### config.mk
export PLATFORM = ihp-sg13g2
export DESIGN_NAME = sync_fifo_param
export DESIGN_NICKNAME = d
export VERILOG_FILES = /design/src/rtl/sync_fifo_param.sv
export SDC_FILE = /design/constraint.sdc
export NUM_CORES = 1
export LEC_CHECK = 0
export BUFFER_PORTS_ARGS = -buffer_cell sg13g2_buf_2
export CAP_MARGIN = 20
export CORE_MARGIN = 25
export CORE_UTILIZATION = 35
export CTS_BUF_LIST = sg13g2_buf_16
export DETAILED_ROUTE_END_ITERATION = 16
export PLACE_DENSITY = 0.62
export SYNTH_ARGS = -nofsm -noshare
export SYNTH_HDL_FRONTEND = slang
export SYNTH_SLANG_ARGS = --single-unit
### constraint.sdc
create_clock -name clk -period 1.3 [get_ports clk]
set_input_delay 0.065 -clock clk [delete_from_list [all_inputs] [get_ports clk]]
set_output_delay 0.065 -clock clk [all_outputs]
set_load 0.03 [all_outputs]
### src/rtl/sync_fifo_param.sv
// -----------------------------------------------------------------------------
// sync_fifo_param
//
// Parametrised single-clock FIFO with occupancy count, synchronous flush and
// optional sticky overflow/underflow flags. Read data is registered (one-cycle
// read latency, not first-word-fall-through). Strobes are active-low.
//
// Optional feature macro: SYNC_FIFO_ERR_EN
//   defined   -> overflow/underflow are sticky error registers
//   undefined -> overflow/underflow are tied to 0 (ports still present)
//
// Parameters:
//   WIDTH     data word width (>=1)
//   DEPTH     number of entries (power of two, >=4)
//   AF_LEVEL  almost_full  when count >= AF_LEVEL (1..DEPTH)
//   AE_LEVEL  almost_empty when count <= AE_LEVEL (0..DEPTH-1)
//
// Ports:
//   clk          sole clock, rising edge
//   rst          asynchronous reset, active-low
//   clr          synchronous flush, active-high (priority over read/write)
//   data_in      write data
//   write_n      write request, active-low
//   read_n       read request, active-low
//   data_out     registered read data
//   full         count == DEPTH
//   empty        count == 0
//   almost_full  count >= AF_LEVEL
//   almost_empty count <= AE_LEVEL
//   count        occupancy 0..DEPTH ($clog2(DEPTH)+1 bits)
//   overflow     sticky: write attempted while full
//   underflow    sticky: read attempted while empty
// -----------------------------------------------------------------------------
module sync_fifo_param #(
    parameter int WIDTH    = 8,
    parameter int DEPTH    = 16,
    parameter int AF_LEVEL = DEPTH - 2,
    parameter int AE_LEVEL = 2
) (
    input  logic                       clk,
    input  logic                       rst,
    input  logic                       clr,
    input  logic [WIDTH-1:0]           data_in,
    input  logic                       write_n,
    input  logic                       read_n,
    output logic [WIDTH-1:0]           data_out,
    output logic                       full,
    output logic                       empty,
    output logic                       almost_full,
    output logic                       almost_empty,
    output logic [$clog2(DEPTH):0]     count,
    output logic                       overflow,
    output logic                       underflow
);

    localparam int AW = $clog2(DEPTH);
    localparam int CW = AW + 1;

    logic [WIDTH-1:0] mem_q [DEPTH];

    logic [AW-1:0]    wr_ptr_q, wr_ptr_d;
    logic [AW-1:0]    rd_ptr_q, rd_ptr_d;
    logic [CW-1:0]    count_q,  count_d;
    logic [WIDTH-1:0] dout_q,   dout_d;

    logic wr_acc;
    logic rd_acc;

    // Flags decode the count directly.
    assign full         = (count_q == CW'(DEPTH));
    assign empty        = (count_q == '0);
    assign almost_full  = (count_q >= CW'(AF_LEVEL));
    assign almost_empty = (count_q <= CW'(AE_LEVEL));
    assign count        = count_q;
    assign data_out     = dout_q;

    // Full/empty gating alone resolves simultaneous requests at the extremes:
    // at empty only the write goes through, at full only the read.
    assign wr_acc = !write_n && !full;
    assign rd_acc = !read_n  && !empty;

    always_comb begin
        wr_ptr_d = wr_ptr_q;
        rd_ptr_d = rd_ptr_q;
        count_d  = count_q;
        dout_d   = dout_q;
        if (clr) begin
            // Flush keeps data_out and the memory contents untouched.
            wr_ptr_d = '0;
            rd_ptr_d = '0;
            count_d  = '0;
        end else begin
            if (wr_acc) begin
                wr_ptr_d = wr_ptr_q + AW'(1);
            end
            if (rd_acc) begin
                rd_ptr_d = rd_ptr_q + AW'(1);
                dout_d   = mem_q[rd_ptr_q];
            end
            if (wr_acc && !rd_acc) begin
                count_d = count_q + CW'(1);
            end else if (rd_acc && !wr_acc) begin
                count_d = count_q - CW'(1);
            end
        end
    end

    always_ff @(posedge clk or negedge rst) begin
        if (!rst) begin
            wr_ptr_q <= '0;
            rd_ptr_q <= '0;
            count_q  <= '0;
            dout_q   <= '0;
        end else begin
            wr_ptr_q <= wr_ptr_d;
            rd_ptr_q <= rd_ptr_d;
            count_q  <= count_d;
            dout_q   <= dout_d;
        end
    end

    // Storage array is deliberately not reset.
    always_ff @(posedge clk) begin
        if (!clr && wr_acc) begin
            mem_q[wr_ptr_q] <= data_in;
        end
    end

`ifdef SYNC_FIFO_ERR_EN
    logic ovf_q, ovf_d;
    logic udf_q, udf_d;

    // A request against full/empty flags an error even when the other
    // direction of a simultaneous request is accepted.
    always_comb begin
        ovf_d = ovf_q;
        udf_d = udf_q;
        if (clr) begin
            ovf_d = 1'b0;
            udf_d = 1'b0;
        end else begin
            if (!write_n && full) begin
                ovf_d = 1'b1;
            end
            if (!read_n && empty) begin
                udf_d = 1'b1;
            end
        end
    end

    always_ff @(posedge clk or negedge rst) begin
        if (!rst) begin
            ovf_q <= 1'b0;
            udf_q <= 1'b0;
        end else begin
            ovf_q <= ovf_d;
            udf_q <= udf_d;
        end
    end

    assign overflow  = ovf_q;
    assign underflow = udf_q;
`else
    assign overflow  = 1'b0;
    assign underflow = 1'b0;
`endif

endmodule
==> results of run 1 <==
critical path, delay by kind of cell, from the launching register on:
family                 cells  cell delay [ps]
buffers and inverters      2              230
multiplexers               1              140
AO/OA/AOI/OAI              1               70
flip-flops                 1              220
AND/OR/NAND/NOR            3              420
layout by cell type, fill, tap and decap left out, types with 5 or more instances in the layout:
cell / n
sg13g2_buf_16: 49
sg13g2_buf_8: 21
sg13g2_xor2_1: 5
sg13g2_dlygate4sd3_1: 7
sg13g2_buf_1: 38
sg13g2_buf_2: 39
sg13g2_and2_1: 5
sg13g2_mux2_1: 139
sg13g2_a21oi_1: 6
sg13g2_nor2_1: 15
sg13g2_nand2_1: 17
sg13g2_mux4_1: 40
sg13g2_dfrbpq_1: 148
sg13g2_inv_1: 16
sg13g2_tiehi: 128
state kept, by name, indices dropped and copies added, names as in the netlist:
signal and flops:
mem_q 128, data_out 8, count 5, rd_ptr_q 4, wr_ptr_q 4
stage by stage:
stage | setup slack [ps] | cell area (sq um) | cells
after floorplan | 0.950 | 13800 | 608
after global placement | 117 | 14300 | 652
after detailed placement | 32.6 | 14300 | 652
after CTS | 4.79 | 16700 | 718
after global routing | -2.21 | 16800 | 720
final | 91.2 | 16800 | 720
area by class of cell:
class / count / area, sq um
clock inverter: 11 / 59.9
inverter: 5 / 27.2
timing repair buffer: 109 / 1300
multi-input combinational: 267 / 4910
tie: 130 / 943
fill: 1966 / 19300
clock buffer: 49 / 2220
sequential: 149 / 7300
logic make-up (layout without fill, tap and decap cells):
kind of cell | after synthesis | after routing | share of synthesized area
AND/OR/NAND/NOR | 67 | 67 | 0.0457
AO/OA/AOI/OAI | 12 | 12 | 0.00905
multiplexers | 179 | 179 | 0.315
buffers and inverters | 62 | 174 | 0.0499
flip-flops | 149 | 149 | 0.569
XOR/XNOR | 9 | 9 | 0.0102
other | 2 | 130 | 0.00113
worst min path at each step:
| stage | start | to | slack, ps |
|---|---|---|---|
| 6_report | clr | wr_ptr_q[3]$_DFFE_PN0P_ | 40 |
| 5_1_grt | data_in[4] | mem_q[14][4]$_DFFE_PP_ | 30 |
| 4_1_cts | data_in[2] | mem_q[7][2]$_DFFE_PP_ | 3 |
| 3_5_place_dp | data_in[3] | mem_q[1][3]$_DFFE_PP_ | 280 |
| 3_3_place_gp | data_in[6] | mem_q[4][6]$_DFFE_PP_ | 280 |
| 2_1_floorplan | rst | count[0]$_DFFE_PN0P_ | 160 |
per-layer routing:
metal | part of all wire | up-vias
Metal1 | - | 2227
Metal2 | 0.52 | 1866
Metal3 | 0.46 | 40
Metal4 | 0.020 | 0
Metal5 | 0 | -
power groups by stage:
| stage | sequential (mW) | clock (mW) | combinational (mW) |
|---|---|---|---|
| floorplan | 7.17 | 0 | 1.09 |
| global placement | 7.11 | 0 | 1.57 |
| finish | 7.08 | 7.39 | 1.60 |
| global route | 7.12 | 7.67 | 1.74 |
| CTS | 7.08 | 7.45 | 1.62 |
| detailed placement | 7.12 | 0 | 1.59 |
repair_timing:
action	CTS	global route
hold buffers	6	1
resized for setup	0	7
setup buffers	0	1
endpoints found under the setup margin	0	65
endpoints found under the hold margin	14	5
==> impl_metrics.yaml, run 1 <==
critical_path:
  crit_path_end: "mem_q[0][2]$_DFFE_PP_"
  crit_path_cell_trace: "or4_1 > o21ai_1 > buf_2 > nor3_2 > nand2_1 > buf_8 > mux2_1"
  arrival_time_of_data_at_the_critical_path_endpoint_ps: 1370
  cp.required_ps: 1460
  setup.worst_path.start: "count[3]$_DFFE_PN0P_"
  rr_startpoint: "count[3]$_DFFE_PN0P_"
  crit_type: "register to register"
  cp-start-kind: "register"
  timing.critical_path.fanout_max: 8
  critical_path.reg2reg.endpoint: "mem_q[0][2]$_DFFE_PP_"
  slowest_delay_ps: 220
  worstRegToRegCells: 7
  critical-path-slowest-cell: "sg13g2_dfrbpq_1"
  timing.critical_path.to_type: "register"
  setup.reg_to_reg.worst_slack_ps: 90
clock_network:
  clock_tree.root_cell: "sg13g2_buf_16"
  insertion_delay_ps: 290
  cts.clk_slew.worst_paths_ps: 20
  tritoncts.num_buffers: 49
  tritoncts: "built"
  tritoncts_num_sinks: 149
  clock_path_buffers: 3
  ctsHtreeMaxLevel: 5
yosys:
  yosysTopAreaCell: "sg13g2_dfrbpq_1"
  synth.top_cells.by_area: "sg13g2_dfrbpq_1 (57%), sg13g2_mux2_1 (20%), sg13g2_mux4_1 (12%)"
  post_synth_instance_area_sq_um: 12800
  synth_warnings: 1
  synth_top_cell_area_share: 0.569
  yosys_register_bits: 149
  ys_types: 30
  synth_seq_area_share: 0.569
  syn_avg_cell_area_sq_um: 26.7
  synth.most_common_cell: "sg13g2_dfrbpq_1"
  synthesis.instances: 480
  synthFlopType: "sg13g2_dfrbpq_1"
  synth_top_cells_by_count: "sg13g2_dfrbpq_1 (149), sg13g2_mux2_1 (139), sg13g2_mux4_1 (40)"
status:
  violations: "fanout limit"
  outcome: "complete, but fails checks"
drt:
  ant_nets: 0
  drt_wl_total_mm: 23.7
  metal2_wirelength_mm: 12.3
  dr_total_vias: 4133
  drcViolationCount: 0
  detail_route.first_pass.iterations: 4
  post_drt_wl_per_cell_um: 33.0
  viasPerCell: 5.74
  route.metal3.wl_mm: 11.0
  drtIter0Drc: 168
  wl_metal4_um: 464
grt:
  global_route.usage.total: 0.0555
  grt_first_pass_wirelength_mm: 35.9
  antenna_found_initial: 0
  maximum_number_of_pins_on_one_net_before_global_route_repair: 17
  use_metal4: 0.00127
  grt_busiest_layer: "Metal2"
  total_congestion_overflow: 0
  grtUsagemetal2: 0.131
  grt_use_metal3: 0.0936
  grt_pass1_vias: 4685
floorplanning:
  area_of_the_die_sq_um: 58300
  start_util: 0.355
  i_o_pins: 32
  die-width_um: 241
  placeableCoreArea_sq_um: 36100
  floorplan.tapcells: 0
  dieHeight_um: 241
  fp-row-count: 50
finish:
  final_core_util: 0.464
  areaGrowthSynthToFinish_pct: 30.6
  nNetsFinal: 724
  antenna-diode-count: 0
  drive_gt1_frac: 0.171
timing:
  setup-violations-final: 0
  timing_max_transition_violations_final: 0
  finalCriticalPeriod_ps: 1210
  max_slew.worst_pin.slew_ps: 281
  setup_tns_ps: 0
  worst_clock_skew_ps: 10.7
  timing.fmax_mhz: 827
  pins_over_their_fanout_limit: 1
  final_report_hold_violation_count: 0
  fin_crit_sh: 0.930
  fin_worst_hold_slack_ps: 41.3
  rsz0062_at_grt: "true"
  slew-limit-headroom: 0.888
worst_hold_path:
  hold-path-cell-count: 4
  timing.hold.worst.class: "primary input to register"
power_and_ir_drop:
  sw_frac_of_total: 0.179
  power.ir.vdd_worst_uv: 10700
  p_leak_nw: 1360
  power.share.sequential: 0.441
  fin_total_pwr_mw: 16.1
  comb_power_share: 0.099
  p_int_mw: 13.2
  pwr_density_cell_nw_per_um2: 959
  p_clk_frac: 0.460
  total_switching_power_mw: 2.87
place:
  post-dp-hpwl_mm: 17.2
  numPortBuffers: 29
  gp_routability_congestion: 0.491
job:
  timing.max_cap.violations: 0
Note: power is estimated with default switching activity, not from simulation.
==> inputs of run 2 (changes only) <==
--- a/config.mk
+++ b/config.mk
@@ -7,11 +7,13 @@
 export LEC_CHECK = 0
 export BUFFER_PORTS_ARGS = -buffer_cell sg13g2_buf_2
 export CAP_MARGIN = 20
+export CORE_ASPECT_RATIO = 1.2
 export CORE_MARGIN = 25
-export CORE_UTILIZATION = 35
+export CORE_UTILIZATION = 54
 export CTS_BUF_LIST = sg13g2_buf_16
 export DETAILED_ROUTE_END_ITERATION = 16
-export PLACE_DENSITY = 0.62
+export PLACE_DENSITY = 0.84
+export REMOVE_ABC_BUFFERS = 1
 export SYNTH_ARGS = -nofsm -noshare
 export SYNTH_HDL_FRONTEND = slang
 export SYNTH_SLANG_ARGS = --single-unit
==> run 2 against run 1 <==
Against the previous run:
- the run ends with fanout limit, setup timing unresolved
- clock-buffer cell count did not move
- power increased by 0.36%
- maximum frequency shrank 8.9%
- largest cell class unchanged
- wire length up 8.3%
- largest power group unchanged
- worst setup slack lost 120 ps
==> impl_metrics.yaml, run 2 (synthesis results as in run 1) <==
status:
  outcome: "complete, but fails checks"
  violations: "fanout limit, setup timing"
critical_path:
  cp.required_ps: 1450
  crit_path_cell_trace: "nor2b_1 > and2_1 > and2_1 > buf_2 > mux2_1"
  cp-start-kind: "register"
  crit_type: "register to register"
  slowest_delay_ps: 230
  arrival_time_of_data_at_the_critical_path_endpoint_ps: 1480
  cp_num_buf_inv: 1
  worst_path_most_repeated_cell: "sg13g2_and2_1"
  critical-path-slowest-cell: "sg13g2_dfrbpq_1"
  critPathTopFamily: "simple AND/OR/NAND/NOR gates"
  timing.critical_path.fanout_max: 5
  timing.critical_path.to_type: "register"
place:
  gp_routability_congestion: 0.555
  pre_cts_slack_ps: -147
  numPortBuffers: 29
  post-dp-hpwl_mm: 15.8
  dpl.cell_count: 647
  detailed_place.area_sq_um: 14200
timing:
  final_report_hold_violation_count: 0
  timing_max_transition_violations_final: 0
  max_slew.worst_pin.slew_ps: 393
  fin_worst_hold_slack_ps: 32.2
  fin_crit_sh: 1.02
  worst_slack_ps: -26.9
  timing.fmax_mhz: 754
  setup-violations-final: 6
  finalCriticalPeriod_ps: 1330
  pins_over_their_fanout_limit: 1
  slew-limit-headroom: 0.843
  setup_tns_ps: -44.0
  worst_clock_skew_ps: 9.24
grt:
  global_route.usage.total: 0.0783
  total_congestion_overflow: 0
  maximum_number_of_pins_on_one_net_before_global_route_repair: 17
  grt_first_pass_wirelength_mm: 36.3
  antenna_found_initial: 0
  grt_pass1_vias: 4800
clock_network:
  insertion_delay_ps: 280
  tritoncts.num_buffers: 49
  tritoncts_num_sinks: 149
  cts.clk_slew.worst_paths_ps: 20
  clock_tree.root_cell: "sg13g2_buf_16"
  tritoncts: "built"
  ctsHtreeMaxLevel: 5
  clock_path_buffers: 3
drt:
  drcViolationCount: 0
  drt_wl_total_mm: 25.7
  metal2_wirelength_mm: 14.4
  route.metal3.wl_mm: 9.68
  drtIter0Drc: 305
  post_drt_wl_per_cell_um: 35.8
  viasPerCell: 6.46
  dr_total_vias: 4640
  detail_route.first_pass.iterations: 4
  wl_metal4_mm: 1.64
  highest_layer: "Metal4"
  ant_nets: 0
worst_hold_path:
  timing.hold.worst.class: "primary input to register"
floorplanning:
  die-width_um: 191
  fp-row-count: 44
  placeableCoreArea_sq_um: 23300
  floorplan.tapcells: 0
  start_util: 0.551
  dieHeight_um: 219
  i_o_pins: 32
  area_of_the_die_sq_um: 41700
power_and_ir_drop:
  pwr_density_cell_nw_per_um2: 969
  p_leak_nw: 589
  fin_total_pwr_mw: 16.1
  power.ir.vdd_worst_uv: 4110
job:
  timing.max_cap.violations: 0
finish:
  post-route-cell-area_sq_um: 16600
  largest-register: "mem_q"
  drive_gt1_frac: 0.173
  areaGrowthSynthToFinish_pct: 29.7
  antenna-diode-count: 0
  largest_register_ffs: 128
  mostFrequentLayoutCells: "sg13g2_dfrbpq_1 (145), sg13g2_mux2_1 (139), sg13g2_tiehi (128)"
  nNetsFinal: 722
  non_filler_instance_count_after_layout: 718
  final_common_cell: "sg13g2_dfrbpq_1"
  final_core_util: 0.714
-- run 2: changes by cell type in the layout (fill, tap and decap cells not counted), moves of 2 or more --
cell and change:
sg13g2_buf_8 -7, sg13g2_buf_2 +3, sg13g2_dfrbpq_1 -3, sg13g2_dfrbpq_2 +3
sg13g2_buf_1 +2
-- run 2: routing by layer --
layer | track usage | up-vias
Metal2 | 0.210 | 2228
Metal4 | 0.00658 | 0
Metal5 | 0 | -
Metal1 | - | 2232
Metal3 | 0.109 | 180
-- run 2: final timing paths --
check / depth (start not counted) / slack [ps] / startpoint / endpoint
setup / recovery: 5 / -30 / wr_ptr_q[2]$_DFFE_PN0P_ / mem_q[15][5]$_DFFE_PP_
min in group asynchronous: 2 / 390 / rst / data_out[7]$_DFFE_PN0P_
setup reg to reg: 5 / -30 / wr_ptr_q[2]$_DFFE_PN0P_ / mem_q[15][5]$_DFFE_PP_
max in group asynchronous: 3 / 590 / rst / data_out[6]$_DFFE_PN0P_
hold / removal: 2 / 30 / data_in[2] / mem_q[0][2]$_DFFE_PP_
hold reg to reg: 1 / 310 / data_out[3]$_DFFE_PN0P_ / data_out[3]$_DFFE_PN0P_
-- run 2: cell type report --
type / count / area (sq um)
tie: 130 / 943
fill: 823 / 6660
sequential: 149 / 7310
clock inverter: 11 / 59.9
inverter: 5 / 27.2
multi-input combinational: 267 / 4920
timing repair buffer: 107 / 1170
clock buffer: 49 / 2220
-- run 2: power by group --
part           switching (mW)  internal, mW  total (mW)
Combinational           0.819         0.836        1.65
Sequential              0.220          6.88        7.10
Clock                    1.90          5.48        7.37
-- run 2: timing repair --
action	4_1_cts	5_1_grt
cloned	0	0
hold buffers	6	0
endpoints found under the hold margin	11	0
resized for setup	4	13
endpoints found under the setup margin	114	124
setup buffers	2	3
pin swaps	0	4
==> inputs of run 3 (changes only) <==
--- a/config.mk
+++ b/config.mk
@@ -10,7 +10,6 @@
 export CORE_ASPECT_RATIO = 1.2
 export CORE_MARGIN = 25
 export CORE_UTILIZATION = 54
-export CTS_BUF_LIST = sg13g2_buf_16
 export DETAILED_ROUTE_END_ITERATION = 16
 export PLACE_DENSITY = 0.84
 export REMOVE_ABC_BUFFERS = 1
==> run 3 against run 2 <==
Against the previous run:
- flip-flop and latch count did not move
- non-clock buffer count up 4
- highest routed layer unchanged
- largest cell class unchanged
- critical path type unchanged
- combinational power hardly changed
- the flow finishes with violations (fanout limit)
==> impl_metrics.yaml, run 3 (synthesis results as in run 1) <==
finish:
  largest_register_ffs: 128
  fillers: 919
  largest-register: "mem_q"
  drive_gt1_frac: 0.169
  final_core_util: 0.687
  final_common_cell: "sg13g2_dfrbpq_1"
  areaGrowthSynthToFinish_pct: 24.7
  non_filler_instance_count_after_layout: 722
  area.sequential_sq_um: 7310
  antenna-diode-count: 0
  multi_input_comb_area_sq_um: 4920
  nNetsFinal: 726
  mostFrequentLayoutCells: "sg13g2_dfrbpq_1 (145), sg13g2_mux2_1 (139), sg13g2_tiehi (128)"
drt:
  drcViolationCount: 0
  drtIter0Drc: 300
  route.metal3.wl_mm: 8.87
  ant_nets: 0
  drt_wl_total_mm: 22.0
  viasPerCell: 6.02
  detail_route.first_pass.iterations: 4
  wl_metal4_um: 446
  metal2_wirelength_mm: 12.6
  post_drt_wl_per_cell_um: 30.4
  dr_total_vias: 4343
clock_network:
  insertion_delay_ps: 370
  clock_tree.root_cell: "sg13g2_buf_8"
  tritoncts.num_buffers: 49
  tritoncts: "built"
  tritoncts_num_sinks: 149
  ctsHtreeMaxLevel: 5
  clock_path_buffers: 3
  cts.clk_slew.worst_paths_ps: 30
floorplanning:
  placeableCoreArea_sq_um: 23300
  floorplan.tapcells: 0
  dieHeight_um: 219
  die-width_um: 191
  area_of_the_die_sq_um: 41700
  i_o_pins: 32
  fp-row-count: 44
  start_util: 0.551
job:
  timing.max_cap.violations: 0
critical_path:
  timing.critical_path.to_type: "register"
  arrival_time_of_data_at_the_critical_path_endpoint_ps: 1540
  cp.required_ps: 1540
  crit_type: "register to register"
  timing.critical_path.fanout_max: 8
  critical-path-slowest-cell: "sg13g2_or4_1"
  cp_num_buf_inv: 4
  cp-start-kind: "register"
  worst_path_most_repeated_cell: "sg13g2_buf_8"
  crit_path_cell_trace: "or4_1 > o21ai_1 > buf_2 > buf_1 > nor3_2 > buf_8 > nand2_1 > buf_8 > mux2_1"
  slowest_delay_ps: 230
  critPathTopFamily: "buffers and inverters"
timing:
  timing_max_transition_violations_final: 0
  pins_over_their_fanout_limit: 1
  final_report_hold_violation_count: 0
  setup-violations-final: 0
  rsz0062_at_grt: "true"
  finalCriticalPeriod_ps: 1290
  timing.fmax_mhz: 773
  max_slew.worst_pin.slew_ps: 376
  fin_worst_hold_slack_ps: 29.8
  setup_tns_ps: 0
  slew-limit-headroom: 0.850
  worst_clock_skew_ps: 8.47
  fin_crit_sh: 0.995
grt:
  grt_busiest_layer: "Metal2"
  total_congestion_overflow: 0
  grt_use_metal3: 0.102
  grtUsagemetal2: 0.195
  use_metal4: 0.00212
  global_route.usage.total: 0.0722
  grt_pass1_vias: 4687
  antenna_found_initial: 0
  maximum_number_of_pins_on_one_net_before_global_route_repair: 17
  grt_first_pass_wirelength_mm: 34.0
power_and_ir_drop:
  power.share.sequential: 0.507
  power.ir.vdd_worst_uv: 8540
  comb_power_share: 0.116
  p_int_mw: 11.4
  p_clk_frac: 0.377
  pwr_density_cell_nw_per_um2: 871
  sw_frac_of_total: 0.183
  fin_total_pwr_mw: 13.9
  p_leak_nw: 598
  total_switching_power_mw: 2.55
place:
  post-dp-hpwl_mm: 15.8
  gp_routability_congestion: 0.555
  dpl.cell_count: 647
  numPortBuffers: 29
status:
  violations: "fanout limit"
  outcome: "complete, but fails checks"
worst_hold_path:
  timing.hold.worst.class: "primary input to register"
## run 3: worst register-to-register path, delay by kind of cell, from the launching register on
| family | cells | stage delay [ps] |
|---|---|---|
| AO/OA/AOI/OAI | 1 | 90 |
| flip-flops | 1 | 200 |
| multiplexers | 1 | 170 |
| buffers and inverters | 4 | 390 |
| AND/OR/NAND/NOR | 3 | 330 |
## run 3: worst paths after layout
path	from	depth (start not counted)	slack, ps	end
setup / recovery	count[2]$_DFFE_PN0P_	9	6	mem_q[12][3]$_DFFE_PP_
hold / removal	data_in[6]	3	30	mem_q[4][6]$_DFFE_PP_
setup reg to reg	count[2]$_DFFE_PN0P_	9	6	mem_q[12][3]$_DFFE_PP_
hold reg to reg	data_out[4]$_DFFE_PN0P_	1	310	data_out[4]$_DFFE_PN0P_
max in group asynchronous	rst	3	680	data_out[6]$_DFFE_PN0P_
min in group asynchronous	rst	2	290	count[3]$_DFFE_PN0P_
## run 3: per-stage QoR
step           area, sq um  worst slack [ps]
2_1_floorplan        13100              -616
3_3_place_gp         14200             -67.9
3_5_place_dp         14200              -147
4_1_cts              15900             -4.22
5_1_grt              16000              -134
6_report             16000              6.22
## run 3: final cells by class
type / count / area share
multi-input cells: 267 / 0.307
clock inverters: 11 / 0.00374
repair buffers: 111 / 0.0778
inverters: 5 / 0.00170
flip-flops and latches: 149 / 0.457
clock buffers: 49 / 0.0940
tie cells: 130 / 0.0590
## run 3: power by group through the flow
stage	Clock [mW]	Combinational, mW	Sequential (mW)
2_1_floorplan	0	0.908	7.22
3_3_place_gp	0	1.53	7.09
3_5_place_dp	0	1.56	7.11
4_1_cts	5.29	1.59	7.07
5_1_grt	5.50	1.75	7.10
6_report	5.26	1.62	7.07
## run 3: per-layer routing
layer   up-vias  share of wire
Metal2     2036           0.58
Metal1     2235              -
Metal3       72           0.40
Metal4        0          0.020
Metal5        -              0
## run 3: repair_timing
| action | in CTS | in global routing |
|---|---|---|
| setup buffers | 2 | 3 |
| hold buffers | 10 | 0 |
| hold endpoints to repair | 31 | 0 |
| pin swaps | 1 | 4 |
| resized for setup | 4 | 9 |
| endpoints found under the setup margin | 63 | 93 |
